## src/rtl/fetch_align.sv

```systemverilog
// Fetch/realign stage: word fetches into a 4-halfword buffer, one instruction per handshake.
// Optional compressed-parcel support is enabled by defining FETCH_RVC_EN.
module fetch_align #(
  parameter logic [31:0] RESET_PC = 32'h0000_0000
) (
  input  logic        i_clk,
  input  logic        i_rst,
  input  logic        i_redirect,
  input  logic [31:0] i_redirect_pc,
  output logic        o_req_valid,
  output logic [31:0] o_req_addr,
  input  logic        i_req_ready,
  input  logic        i_rsp_valid,
  input  logic [31:0] i_rsp_data,
  output logic        o_inst_valid,
  output logic [31:0] o_inst,
  output logic [31:0] o_inst_pc,
  output logic        o_compressed,
  input  logic        i_inst_ready
);

`ifdef FETCH_RVC_EN
  localparam logic        RVC_EN  = 1'b1;
  localparam logic [31:0] PC_MASK = 32'hFFFF_FFFF;
`else
  localparam logic        RVC_EN  = 1'b0;
  localparam logic [31:0] PC_MASK = 32'hFFFF_FFFD;
`endif

  localparam logic [31:0] RST_PC = RESET_PC & PC_MASK;

  logic [15:0] hbuf_q [4];
  logic [15:0] hbuf_d [4];
  logic [15:0] shifted [4];
  logic [2:0]  count_q, count_d;
  logic [31:0] head_pc_q, head_pc_d;
  logic [31:0] fetch_pc_q, fetch_pc_d;
  logic        outstanding_q, outstanding_d;
  logic        drop_q, drop_d;
  logic        skip_lo_q, skip_lo_d;

  logic        head_comp;
  logic        inst_valid;
  logic        req_fire;
  logic        inst_fire;
  logic [2:0]  pop_n;
  logic [2:0]  push_n;
  logic [2:0]  base;
  logic [31:0] redir_pc;

  // Handshakes: a transfer happens in a cycle where valid && ready; valid never depends on ready.
  assign head_comp  = RVC_EN && (hbuf_q[0][1:0] != 2'b11);
  assign inst_valid = !i_rst && !i_redirect &&
                      (head_comp ? (count_q >= 3'd1) : (count_q >= 3'd2));

  assign o_inst_valid = inst_valid;
  assign o_inst       = head_comp ? {16'h0000, hbuf_q[0]} : {hbuf_q[1], hbuf_q[0]};
  assign o_inst_pc    = head_pc_q;
  assign o_compressed = head_comp;

  // At most one request in flight, and only when two more halfwords are guaranteed to fit.
  assign o_req_valid = !i_rst && !i_redirect && !outstanding_q && (count_q <= 3'd2);
  assign o_req_addr  = {fetch_pc_q[31:2], 2'b00};

  assign req_fire  = o_req_valid && i_req_ready;
  assign inst_fire = inst_valid && i_inst_ready;
  assign redir_pc  = i_redirect_pc & PC_MASK;

  always_comb begin
    pop_n  = 3'd0;
    push_n = 3'd0;
    if (inst_fire) begin
      pop_n = head_comp ? 3'd1 : 3'd2;
    end
    if (i_rsp_valid && !drop_q) begin
      push_n = skip_lo_q ? 3'd1 : 3'd2;
    end
    base = count_q - pop_n;

    case (pop_n)
      3'd1:    shifted = '{hbuf_q[1], hbuf_q[2], hbuf_q[3], 16'h0000};
      3'd2:    shifted = '{hbuf_q[2], hbuf_q[3], 16'h0000, 16'h0000};
      default: shifted = hbuf_q;
    endcase

    // Newly returned halfwords land directly behind whatever survives the pop.
    for (int i = 0; i < 4; i++) begin
      hbuf_d[i] = shifted[i];
      if (push_n == 3'd2) begin
        if (3'(i) == base) begin
          hbuf_d[i] = i_rsp_data[15:0];
        end else if (3'(i) == base + 3'd1) begin
          hbuf_d[i] = i_rsp_data[31:16];
        end
      end else if (push_n == 3'd1 && 3'(i) == base) begin
        hbuf_d[i] = i_rsp_data[31:16];
      end
    end

    count_d       = count_q + push_n - pop_n;
    head_pc_d     = head_pc_q + {28'h0, pop_n, 1'b0};
    fetch_pc_d    = fetch_pc_q;
    outstanding_d = outstanding_q;
    drop_d        = drop_q;
    skip_lo_d     = skip_lo_q;

    if (i_rsp_valid) begin
      outstanding_d = 1'b0;
      if (drop_q) begin
        drop_d = 1'b0;
      end else begin
        skip_lo_d = 1'b0;
      end
    end
    if (req_fire) begin
      outstanding_d = 1'b1;
      fetch_pc_d    = o_req_addr + 32'd4;
    end

    // A redirect discards the buffer; a request still in flight is remembered as stale.
    if (i_redirect) begin
      hbuf_d        = hbuf_q;
      count_d       = 3'd0;
      head_pc_d     = redir_pc;
      fetch_pc_d    = redir_pc;
      skip_lo_d     = RVC_EN && redir_pc[1];
      drop_d        = outstanding_q && !i_rsp_valid;
      outstanding_d = outstanding_q && !i_rsp_valid;
    end
  end

  always_ff @(posedge i_clk) begin
    if (i_rst) begin
      hbuf_q        <= '{default: 16'h0000};
      count_q       <= 3'd0;
      head_pc_q     <= RST_PC;
      fetch_pc_q    <= RST_PC;
      outstanding_q <= 1'b0;
      drop_q        <= 1'b0;
      skip_lo_q     <= RVC_EN && RST_PC[1];
    end else begin
      hbuf_q        <= hbuf_d;
      count_q       <= count_d;
      head_pc_q     <= head_pc_d;
      fetch_pc_q    <= fetch_pc_d;
      outstanding_q <= outstanding_d;
      drop_q        <= drop_d;
      skip_lo_q     <= skip_lo_d;
    end
  end

endmodule

```

## config.mk

```make
export PLATFORM = ihp-sg13g2
export DESIGN_NAME = fetch_align
export DESIGN_NICKNAME = d
export VERILOG_FILES = /design/src/rtl/fetch_align.sv
export SDC_FILE = /design/constraint.sdc
export NUM_CORES = 1
export LEC_CHECK = 0
export BUFFER_PORTS_ARGS = -buffer_cell sg13g2_buf_4
export CAP_MARGIN = 20
export CORE_ASPECT_RATIO = 1.75
export CORE_MARGIN = 20
export CORE_UTILIZATION = 40
export DETAILED_ROUTE_END_ITERATION = 16
export GPL_TIMING_DRIVEN = 0
export PLACE_DENSITY = 0.68
export SLEW_MARGIN = 20
export SYNTH_ARGS = -nofsm -noshare
export SYNTH_HDL_FRONTEND = slang
export SYNTH_SLANG_ARGS = --single-unit
```

## constraint.sdc

```tcl
create_clock -name i_clk -period 3.8 [get_ports i_clk]
set_input_delay 0.76 -clock i_clk [delete_from_list [all_inputs] [get_ports i_clk]]
set_output_delay 0.76 -clock i_clk [all_outputs]
set_load 0.02 [all_outputs]
```

Word level (Yosys, flattened, before mapping). Index checks and enable logic that the tools add are counted.

Register bits after elaboration: 133. Input port bits: 70. Logic and storage cells: 78.

$add $sub $neg: 6. $lt $le $gt $ge: 2. Equality and inequality tests: 10. Mux-type cells: 26. Reductions and logical operators: 23.

Operators by type and width (number): 2-to-1 mux 16 bit (16); case mux 64 bit (2 select lines) (1); 2-to-1 mux 32 bit (3); adder 32 x 3 -> 32 bit (1); adder 32 x 3 -> 32 bit, second input constant (1); equality test 2 x 3 -> 1 bit, first input constant (4); logical AND 1 bit (12); equality test 1 x 3 -> 1 bit, first input constant (2); zero test 3 bit (2); subtractor 3 x 2 -> 3 bit (2); zero test 1 bit (5); 2-to-1 mux 1 bit (4); 2-to-1 mux 2 bit (2); nonzero test 2 bit (2); adder 3 x 1 -> 3 bit, second input constant (1); adder 3 bit (1); equality test 3 x 1 -> 1 bit, second input constant (1); equality test 3 x 2 -> 1 bit, second input constant (1); greater-or-equal comparator 3 x 2 -> 1 bit, second input constant (1); <= comparator 3 x 2 -> 1 bit, second input constant (1); nonzero test 3 bit (1); equality test 2 x 1 -> 1 bit, second input constant (1); equality test 2 bit, second input constant (1); OR reduction 2 bit (1).

Logic depth before layout (Yosys ltp). Gate-level depths: netlist of run 1.

Word-level depth: 11. Mapped depth: 10. Depth with buffers taken out: 5.

Least setup slack after synthesis of run 1. OpenSTA, ideal clock, no wires.

Path type: input-to-output. Start: input port i_redirect. End: output port o_inst_valid. Arrival time: 1.184 ns. Required time: 3.040 ns. Path slack: 1.856 ns. Stages on the path: 4. Path buffers: 2. Path through: buf_4 -> or2_1 -> buf_2 -> nor2_1.

Longest elaborated chain between the ends: 3.

RTL lines: start: declaration (RTL line 8) `input logic i_redirect,`; zero test 1 bit (RTL line 53) `assign inst_valid = !i_rst && !i_redirect &&`; logical AND 1 bit (2 in a row) (RTL line 53); end: declaration (RTL line 15) `output logic o_inst_valid,`.

No other way between the ends.

Final worst setup path of run 1.
Start: input port i_rst. End: register head_pc_q[15], in the netlist o_inst_pc[15].

Longest elaborated chain between the ends: 7.

RTL lines: start: declaration (RTL line 7) `input logic i_rst,`; zero test 1 bit (RTL line 53); logical AND 1 bit (2 in a row) (RTL line 53); logical AND 1 bit (RTL line 66) `assign inst_fire = inst_valid && i_inst_ready;`; 2-to-1 mux 2 bit (RTL line 72) `if (inst_fire) begin`; adder 32 x 3 -> 32 bit (RTL line 101) `head_pc_d = head_pc_q + {28'h0, pop_n, 1'b0};`; 2-to-1 mux 32 bit (RTL line 121) `if (i_redirect) begin`; end signal: assignment (RTL line 144) `head_pc_q <= head_pc_d;`; end: declaration (RTL line 36) `logic [31:0] head_pc_q, head_pc_d;`.

Parallel ways exist; a longest one is shown, timed or not. A chain may end at the register's enable or synchronous reset.

==> results.toml, run 1 <==
[drt]
wl_per_cell_um = 28.8
drc = 0
vias = 6668
drt-pass1-iter-count = 4
wl_mm = 33.5
ant_nets = 0
via_per_inst = 5.73
drtIter0Drc = 374

[clock_network]
clock_path_buffers = 3
h-tree-depth = 5
ctsResizeCount = 0
cts_tree = "done"
post-cts-setup-buffers = 0
cts-buffers-inserted = 49
clock_sinks = 129
cts-root-buf = "buf_8"
clock_latency_ns = 0.37
clk_pin_slew_worst_paths_ns = 0.02
cts_hold_buf = 0

[sta]
tns_ns = 0
slew_violations = 0
fin_crit_sh = 0.569
period_minus_slack_ns = 2.16
tightest_slew_ns = 0.470
rsz0062_at_grt = "no"
fin_skew_ns = 0.0108
finalWorstSetupSlack_ns = 1.64
slew_headroom = 0.812
fmax_ghz = 0.462
setup_violations = 0
drv_fanout = 1
hold_viol = 0

[critical_path]
cp_num_buf_inv = 5
arrival_ns = 2.38
r2r-start = "count_q[2]"
max_stage_delay_ns = 0.32
critPathLaunchType = "input port"
cp_top_family = "simple AND/OR/NAND/NOR gates"
worst-path-max-fanout = 8
crit_path_end_kind = "flip-flop"
crit_start = "i_rst"
crit_chain = "buf_4 > nand3b_1 > or4_1 > nor4_2 > buf_8 > buf_1 > buf_16 > buf_1 > a21oi_2 > nor4_2"
critPathSlowestCell = "or4_1"
cp.required_ns = 4.02
critical_path_class = "input port to flip-flop"

[power]
p_leak_nw = 940
p_seq_frac = 0.480
cellPowerDensity_mw_per_mm2 = 230
max-vdd-ir-drop_v = 0.00712
p_sw_frac = 0.184
power_frac_comb = 0.086
internal_power_w = 0.00332
switchingPower_w = 0.000750
p_clk_frac = 0.434

[global_routing]
gr-total-overflow = 0
track_usage = 0.0951
grt_pass1_wl_mm = 50.4
grt_pass1_vias = 6851
grt_max_degree = 17
antenna_found_initial = 0

[job]
cap_violations = 0

[floorplan]
dieArea_mm2 = 0.0480
num_rows = 61
dieHeight_um = 275
start_util = 0.410
tap-cell-count = 0
die_width_um = 174
io_pins = 169
core_mm2 = 0.0309

[yosys]
synthSimpleGateAreaFrac = 0.211
yosys-top-cells-area = "dfrbpq_1 50%, a21oi_1 5.0%, buf_1 4.5%, nand3_1 3.5%, xnor2_1 3.0%"
synth_mux_area_frac = 0.0100
netlist_area_mm2 = 0.0126
ys_types = 36
synth_top_area_frac = 0.500
synth_seq_cells = 129
synth_comb_area_leader = "simple AND/OR/NAND/NOR gates"
synth-compound-area-share = 0.146
synth_top_flop_cell = "dfrbpq_1"
yosysTopAreaCell = "dfrbpq_1"
synth_xor_area_frac = 0.0402
avgSynthCellArea_um2 = 16.2
yosysWarnings = 1
ys_seq_area_frac = 0.500
synthCells = 783

[final_layout]
syn2layout_area_growth_pct = 40.1
final_util = 0.574
final_cell_mix = "166 x buf_4, 129 x dfrbpq_1, 129 x tiehi"
fin_cells = 1164
nets = 1235
drive_above_1_share = 0.216
final_common_cell = "buf_4"
diodes = 0
fill_cells = 1705

[outcome]
status = "complete, but fails checks"
violations = "fanout limit"

[hold_path]
holdCritPathClass = "flip-flop to flip-flop"
min_from = "hbuf_q[42]"

[placed_design]
preCtsSetupSlack_ns = 1.30
dpl.cell_count = 1114
dp_hpwl_mm = 27.2
io_buffers = 160
routabilityCongestion = 0.555
worst min-delay path, cell delays in order (launching register included):
cell      delay (ns)
dfrbpq_1        0.17
nand2_1         0.03
a21oi_1         0.05
sequential cells by signal, summed over array words and instances, names as in the netlist:
signal and count:
o_inst_pc 31, drop_q 1, count_q 2, hbuf_q 64
fetch_pc_q 30, outstanding_q 1
cell usage after synthesis, drive strengths merged, types with 2 or more instances:
cell and n:
dfrbpq 129, nand3 49, nand2b 6, and3 3, a22oi 33, a21oi 72, nor2 43, inv 52
and2 12, nor4 24, or2 12, a21o 21, nor3 46, buf 101, a221oi 17, mux2 7
xnor2 26, xor2 9, nand2 50, or4 2, nand3b 3, and4 12, nand4 12, o21ai 34
nor2b 5
area by class of cell:
type                       count  area (µm²)  area share
multi-input combinational    499        5150       0.290
timing repair buffer         200        2610       0.147
inverter                      52         283      0.0160
tie                          133         965      0.0545
buffer                       101         887      0.0501
clock buffer                  49        1500      0.0849
sequential                   129        6320       0.357
clock inverter                 1        5.44    0.000307
metrics by stage:
| stage | hold slack, ns | cell area, µm² | total power [W] |
|---|---|---|---|
| 6_report | 0.294 | 17700 | 0.00407 |
| 5_1_grt | 0.306 | 17700 | 0.00420 |
| 2_1_floorplan | 0.276 | 13600 | 0.00213 |
| 3_3_place_gp | 0.284 | 15900 | 0.00230 |
| 3_5_place_dp | 0.289 | 16200 | 0.00232 |
| 4_1_cts | 0.295 | 17700 | 0.00409 |
metal layers:
layer	vias to the layer above	GRT usage	routed length, µm
Metal3	173	0.138	13900
Metal4	0	0.00186	1250
Metal5	-	0	0
Metal2	3048	0.255	18300
Metal1	3447	-	-
worst paths after layout:
check        cells past startpoint       endpoint  slack (ns)
min                              2     hbuf_q[42]        0.29
max                             10  o_inst_pc[15]        1.64
max reg2reg                     11  o_inst_pc[15]        1.68
min reg2reg                      2     hbuf_q[42]        0.29
cells by family (layout without fill, tap and decap cells):
| family | after synthesis | after routing |
|---|---|---|
| other cells | 2 | 133 |
| buf+inv | 153 | 403 |
| flops | 129 | 129 |
| xor+xnor | 35 | 35 |
| mux | 7 | 7 |
| compound gates | 177 | 177 |
| simple gates | 280 | 280 |
power groups by stage:
| stage | combinational, W | sequential (W) | clock (W) |
|---|---|---|---|
| 3_3_place_gp | 0.000334 | 0.00197 | 0 |
| 2_1_floorplan | 0.000151 | 0.00198 | 0 |
| 4_1_cts | 0.000351 | 0.00195 | 0.00178 |
| 5_1_grt | 0.000382 | 0.00196 | 0.00185 |
| 6_report | 0.000350 | 0.00195 | 0.00177 |
| 3_5_place_dp | 0.000349 | 0.00197 | 0 |
(Power assumes the default switching activity.)
==> inputs of run 2 (changes only) <==
PLACE_DENSITY = 0.71   (was 0.68)
clock period = 1.75 ns   (was 3.8 ns; I/O delays follow)
==> run 2 against run 1 <==
- the run still ends with fanout limit unresolved
- largest cell class unchanged
- critical endpoint is now o_inst_pc[17]
- non-clock buffer count up 4
- routed wire length rose by 1.8%
- critical path depth stayed put
- final area is 0.40% higher
- critical path type is now flip-flop to flip-flop
- core utilization up 0.23 points
- die area did not move
- clock-buffer cell count is the same
==> results.toml, run 2 (synthesis gave the netlist of run 1 again) <==
[outcome]
status = "complete, but fails checks"
violations = "fanout limit"

[drt]
drt-pass1-iter-count = 5
via_per_inst = 5.82
top_layer_used = "Metal4"
drc = 0
wl_mm = 34.1
ant_nets = 0
drtIter0Drc = 433
route.metal3.wl_mm = 13.9
wl_per_cell_um = 29.2
vias = 6801
wl_metal2_mm = 18.6
wl_metal4_mm = 1.54

[sta]
slew_headroom = 0.813
finalWorstSetupSlack_ns = 0.0733
period_minus_slack_ns = 1.68
tns_ns = 0
slew_violations = 0
fin_skew_ns = 0.00924
drv_fanout = 1
fmax_ghz = 0.596
fin_crit_sh = 0.958
hold_viol = 0
tightest_slew_ns = 0.468
setup_violations = 0

[clock_network]
clk_pin_slew_worst_paths_ns = 0.03
cts_tree = "done"
h-tree-depth = 5
cts-root-buf = "buf_8"
clock_sinks = 129
clock_path_buffers = 3
clock_latency_ns = 0.37
cts-buffers-inserted = 49

[power]
max-vdd-ir-drop_v = 0.00667
switchingPower_w = 0.00165
p_sw_frac = 0.186
power_frac_comb = 0.086
cellPowerDensity_mw_per_mm2 = 498
p_seq_frac = 0.479
internal_power_w = 0.00721
p_leak_nw = 941
p_clk_frac = 0.435

[final_layout]
fill_cells = 1684
final_cell_mix = "168 x buf_4, 129 x dfrbpq_1, 129 x tiehi"
drive_above_1_share = 0.218
final_common_cell = "buf_4"
largest_reg_flops = 64
nets = 1239
diodes = 0
regMostFlops = "hbuf_q"
syn2layout_area_growth_pct = 40.7

[placed_design]
preCtsSetupSlack_ns = -0.375
dp_hpwl_mm = 27.1
io_buffers = 160
routabilityCongestion = 0.565

[critical_path]
cp.required_ns = 1.98
critical_path_class = "flip-flop to flip-flop"
arrival_ns = 1.91
crit_path_end_kind = "flip-flop"
worst-path-max-fanout = 8
critPathLaunchType = "flip-flop"

[global_routing]
grt_pass1_vias = 6908
grt_pass1_wl_mm = 51.1
antenna_found_initial = 0
track_usage = 0.0966
gr-total-overflow = 0
grt_max_degree = 17

[floorplan]
io_pins = 169
num_rows = 61
core_mm2 = 0.0309
die_width_um = 174
tap-cell-count = 0
start_util = 0.410
dieHeight_um = 275
dieArea_mm2 = 0.0480

[job]
cap_violations = 0

[hold_path]
holdCritPathClass = "input port to flip-flop"
-- run 2: cell types whose count changed in the layout (fill, tap and decap cells not counted) --
cell / before / now
buf_1: 118 / 119
nor4_2: 5 / 6
nor4_1: 19 / 18
buf_4: 166 / 168
buf_8: 36 / 37
-- run 2: worst paths after layout --
path,cells after the start,end,start,slack [ns]
max,10,o_inst_pc[17],count_q[2],0.07
max reg2reg,10,o_inst_pc[17],count_q[2],0.07
min reg2reg,2,hbuf_q[44],hbuf_q[44],0.29
min,3,fetch_pc_q[15],i_redirect_pc[15],0.16
-- run 2: area by class of cell --
type / count / area (µm²) / share of cell area
Multi-Input combinational cell: 499 / 5160 / 0.290
Buffer: 101 / 887 / 0.0499
Clock buffer: 49 / 1500 / 0.0845
Timing Repair Buffer: 204 / 2670 / 0.150
Clock inverter: 1 / 5.44 / 0.000306
Tie cell: 133 / 965 / 0.0542
Inverter: 52 / 283 / 0.0159
Sequential cell: 129 / 6320 / 0.355
-- run 2: what timing repair did --
action	CTS	global route
setup buffers	1	3
hold buffers	0	0
setup endpoints to repair	11	12
resized for setup	4	4
pin swaps	1	3
-- run 2: per-layer routing --
metal / global-route usage / vias up
Metal1: - / 3457
Metal5: 0 / -
Metal2: 0.259 / 3140
Metal4: 0.00382 / 0
Metal3: 0.138 / 204
-- run 2: critical path: stages (launching register included) --
cell and delay (ns):
dfrbpq_1 0.17, buf_4 0.09, buf_4 0.11, nor2_2 0.06
or4_1 0.29, buf_1 0.12, buf_4 0.09, buf_1 0.17
nor4_2 0.17, mux2_1 0.20, a21oi_1 0.06
-- run 2: per-stage QoR --
step	cell area, µm²	util	instances	hold slack (ns)	total power, W
4_1_cts	17700	0.575	1165	0.144	0.00888
2_1_floorplan	13600	-	914	0.276	0.00463
3_3_place_gp	15900	0.516	1074	0.283	0.00500
3_5_place_dp	16200	0.525	1114	0.290	0.00503
6_report	17800	0.576	1168	0.159	0.00886
5_1_grt	17800	0.576	1168	0.134	0.00912
-- run 2: power by group through the flow --
stage	combinational (W)	clock (W)	sequential, W
global route	0.000836	0.00403	0.00426
CTS	0.000765	0.00387	0.00424
detailed placement	0.000759	0	0.00427
global placement	0.000726	0	0.00427
finish	0.000765	0.00385	0.00425
floorplan	0.000327	0	0.00430
==> inputs of run 3 (changes only) <==
MAX_ROUTING_LAYER = Metal4   (was not set)
RECOVER_POWER = 50   (was not set)
==> run 3 against run 2 <==
- the run still ends with fanout limit unresolved
- clock power hardly changed
- die area stayed put
- sequential power hardly changed
- routed wire length is 0.14% higher
- worst setup slack better by 0.033 ns
- core utilization is 2.2 points lower
- power is 0.99% lower
- clock skew is 0.0017 ns lower
- worst hold slack better by 0.0047 ns
- highest routed layer unchanged
==> results.toml, run 3 (synthesis gave the netlist of run 1 again) <==
[floorplan]
tap-cell-count = 0
dieArea_mm2 = 0.0480
dieHeight_um = 275
start_util = 0.410
num_rows = 61
io_pins = 169
die_width_um = 174
core_mm2 = 0.0309

[drt]
ant_nets = 0
drc = 0
via_per_inst = 5.80
wl_mm = 34.1
drtIter0Drc = 437
wl_per_cell_um = 29.2
vias = 6773
drt-pass1-iter-count = 5

[sta]
slew_headroom = 0.826
setup_violations = 0
tns_ns = 0
fin_skew_ns = 0.00754
drv_fanout = 1
hold_slack_ns = 0.164
hold_viol = 0
period_minus_slack_ns = 1.64
fin_crit_sh = 0.939
fmax_ghz = 0.608
slew_violations = 0
tightest_slew_ns = 0.435
rsz0062_at_grt = "no"

[power]
power_w = 0.00877
p_sw_frac = 0.188
internal_power_w = 0.00713
max-vdd-ir-drop_v = 0.00667
switchingPower_w = 0.00165
p_leak_nw = 964
cellPowerDensity_mw_per_mm2 = 513
power_frac_comb = 0.078
p_clk_frac = 0.439
p_seq_frac = 0.483

[global_routing]
track_usage = 0.134
grt_use_metal3 = 0.138
grtUsagemetal2 = 0.259
busiest_layer = "Metal2"
gr-total-overflow = 0
use_metal4 = 0.00475
grt_pass1_wl_mm = 51.3
grt_max_degree = 17
antenna_found_initial = 0
grt_pass1_vias = 6960

[critical_path]
critical_path_class = "flip-flop to flip-flop"
worst-path-max-fanout = 8
critPathSlowestCell = "or4_1"
cp.required_ns = 1.99
critPathLaunchType = "flip-flop"
cp_top_family = "buffers and inverters"
cp_num_buf_inv = 5
crit_chain = "buf_4 > buf_4 > nor2_2 > or4_1 > buf_1 > buf_4 > buf_1 > nor4_1 > xnor2_1 > a21oi_1"
crit_path_frequent_cell = "buf_4"
arrival_ns = 1.88
crit_path_end_kind = "flip-flop"
max_stage_delay_ns = 0.28

[clock_network]
clk_pin_slew_worst_paths_ns = 0.03
clock_latency_ns = 0.37
h-tree-depth = 5
cts-buffers-inserted = 49
cts_hold_buf = 0
cts-root-buf = "buf_8"
clock_sinks = 129
clock_path_buffers = 3
cts_tree = "done"

[final_layout]
final_common_cell = "buf_1"
regMostFlops = "hbuf_q"
drive_above_1_share = 0.136
diodes = 0
largest_reg_flops = 64
fill_cells = 1728
nets = 1239
syn2layout_area_growth_pct = 35.2
final_cell_mix = "214 x buf_1, 129 x dfrbpq_1, 129 x tiehi"

[placed_design]
routabilityCongestion = 0.709
dp_hpwl_mm = 27.1
io_buffers = 160

[outcome]
violations = "fanout limit"
status = "complete, but fails checks"

[hold_path]
holdCritPathClass = "input port to flip-flop"

[job]
cap_violations = 0
run 3: cell types whose count changed in the layout (fill, tap and decap cells not counted):
cell | before | now
buf_2 | 13 | 12
nor2_1 | 39 | 40
buf_1 | 119 | 214
buf_4 | 168 | 74
nor2_2 | 4 | 3
run 3: metrics by stage:
| step | instances | instance area, µm² | util | setup WS, ns |
|---|---|---|---|---|
| final | 1168 | 17100 | 0.554 | 0.107 |
| after global routing | 1168 | 17100 | 0.554 | 0.00407 |
| after CTS | 1165 | 17700 | 0.575 | 0.0142 |
| after detailed placement | 1114 | 16200 | 0.525 | -0.375 |
| after global placement | 1074 | 15900 | 0.516 | 0.109 |
| after floorplan | 914 | 13600 | - | 0.319 |
run 3: tightest hold or removal path, stage by stage:
cell,delay [ns]
buf_4,0.06
nand2_1,0.03
a21oi_1,0.05
run 3: final cells by class:
class / count / area (µm²) / area share
clock buffer: 49 / 1500 / 0.0879
sequential: 129 / 6320 / 0.369
clock inverter: 1 / 5.44 / 0.000318
timing repair buffer: 204 / 2000 / 0.117
multi-input combinational: 499 / 5150 / 0.301
buffer: 101 / 878 / 0.0513
inverter: 52 / 283 / 0.0165
tie: 133 / 965 / 0.0564
run 3: final timing paths:
check | slack [ns] | start | to | cells after the start
min reg2reg | 0.29 | hbuf_q[47] | hbuf_q[47] | 2
max | 0.11 | count_q[2] | o_inst_pc[24] | 10
min | 0.16 | i_redirect_pc[0] | o_inst_pc[0] | 3
max reg2reg | 0.11 | count_q[2] | o_inst_pc[24] | 10
run 3: power groups by stage:
stage / Sequential (W) / Clock, W / Combinational [W]
global route: 0.00425 / 0.00402 / 0.000752
floorplan: 0.00430 / 0 / 0.000327
finish: 0.00424 / 0.00385 / 0.000681
CTS: 0.00424 / 0.00387 / 0.000765
detailed placement: 0.00427 / 0 / 0.000759
global placement: 0.00427 / 0 / 0.000726
run 3: timing repair:
item                                   CTS  global route
setup endpoints to repair               11             9
endpoints found under the hold margin    0             0
resized for setup                        4             4
setup buffers                            1             3
pin swaps                                1             3
run 3: per-layer routing:
layer | share of wire | vias up | wire, µm
Metal1 | - | 3451 | -
Metal2 | 0.55 | 3125 | 18700
Metal5 | 0 | - | 0
Metal4 | 0.043 | 0 | 1460
Metal3 | 0.41 | 197 | 14000
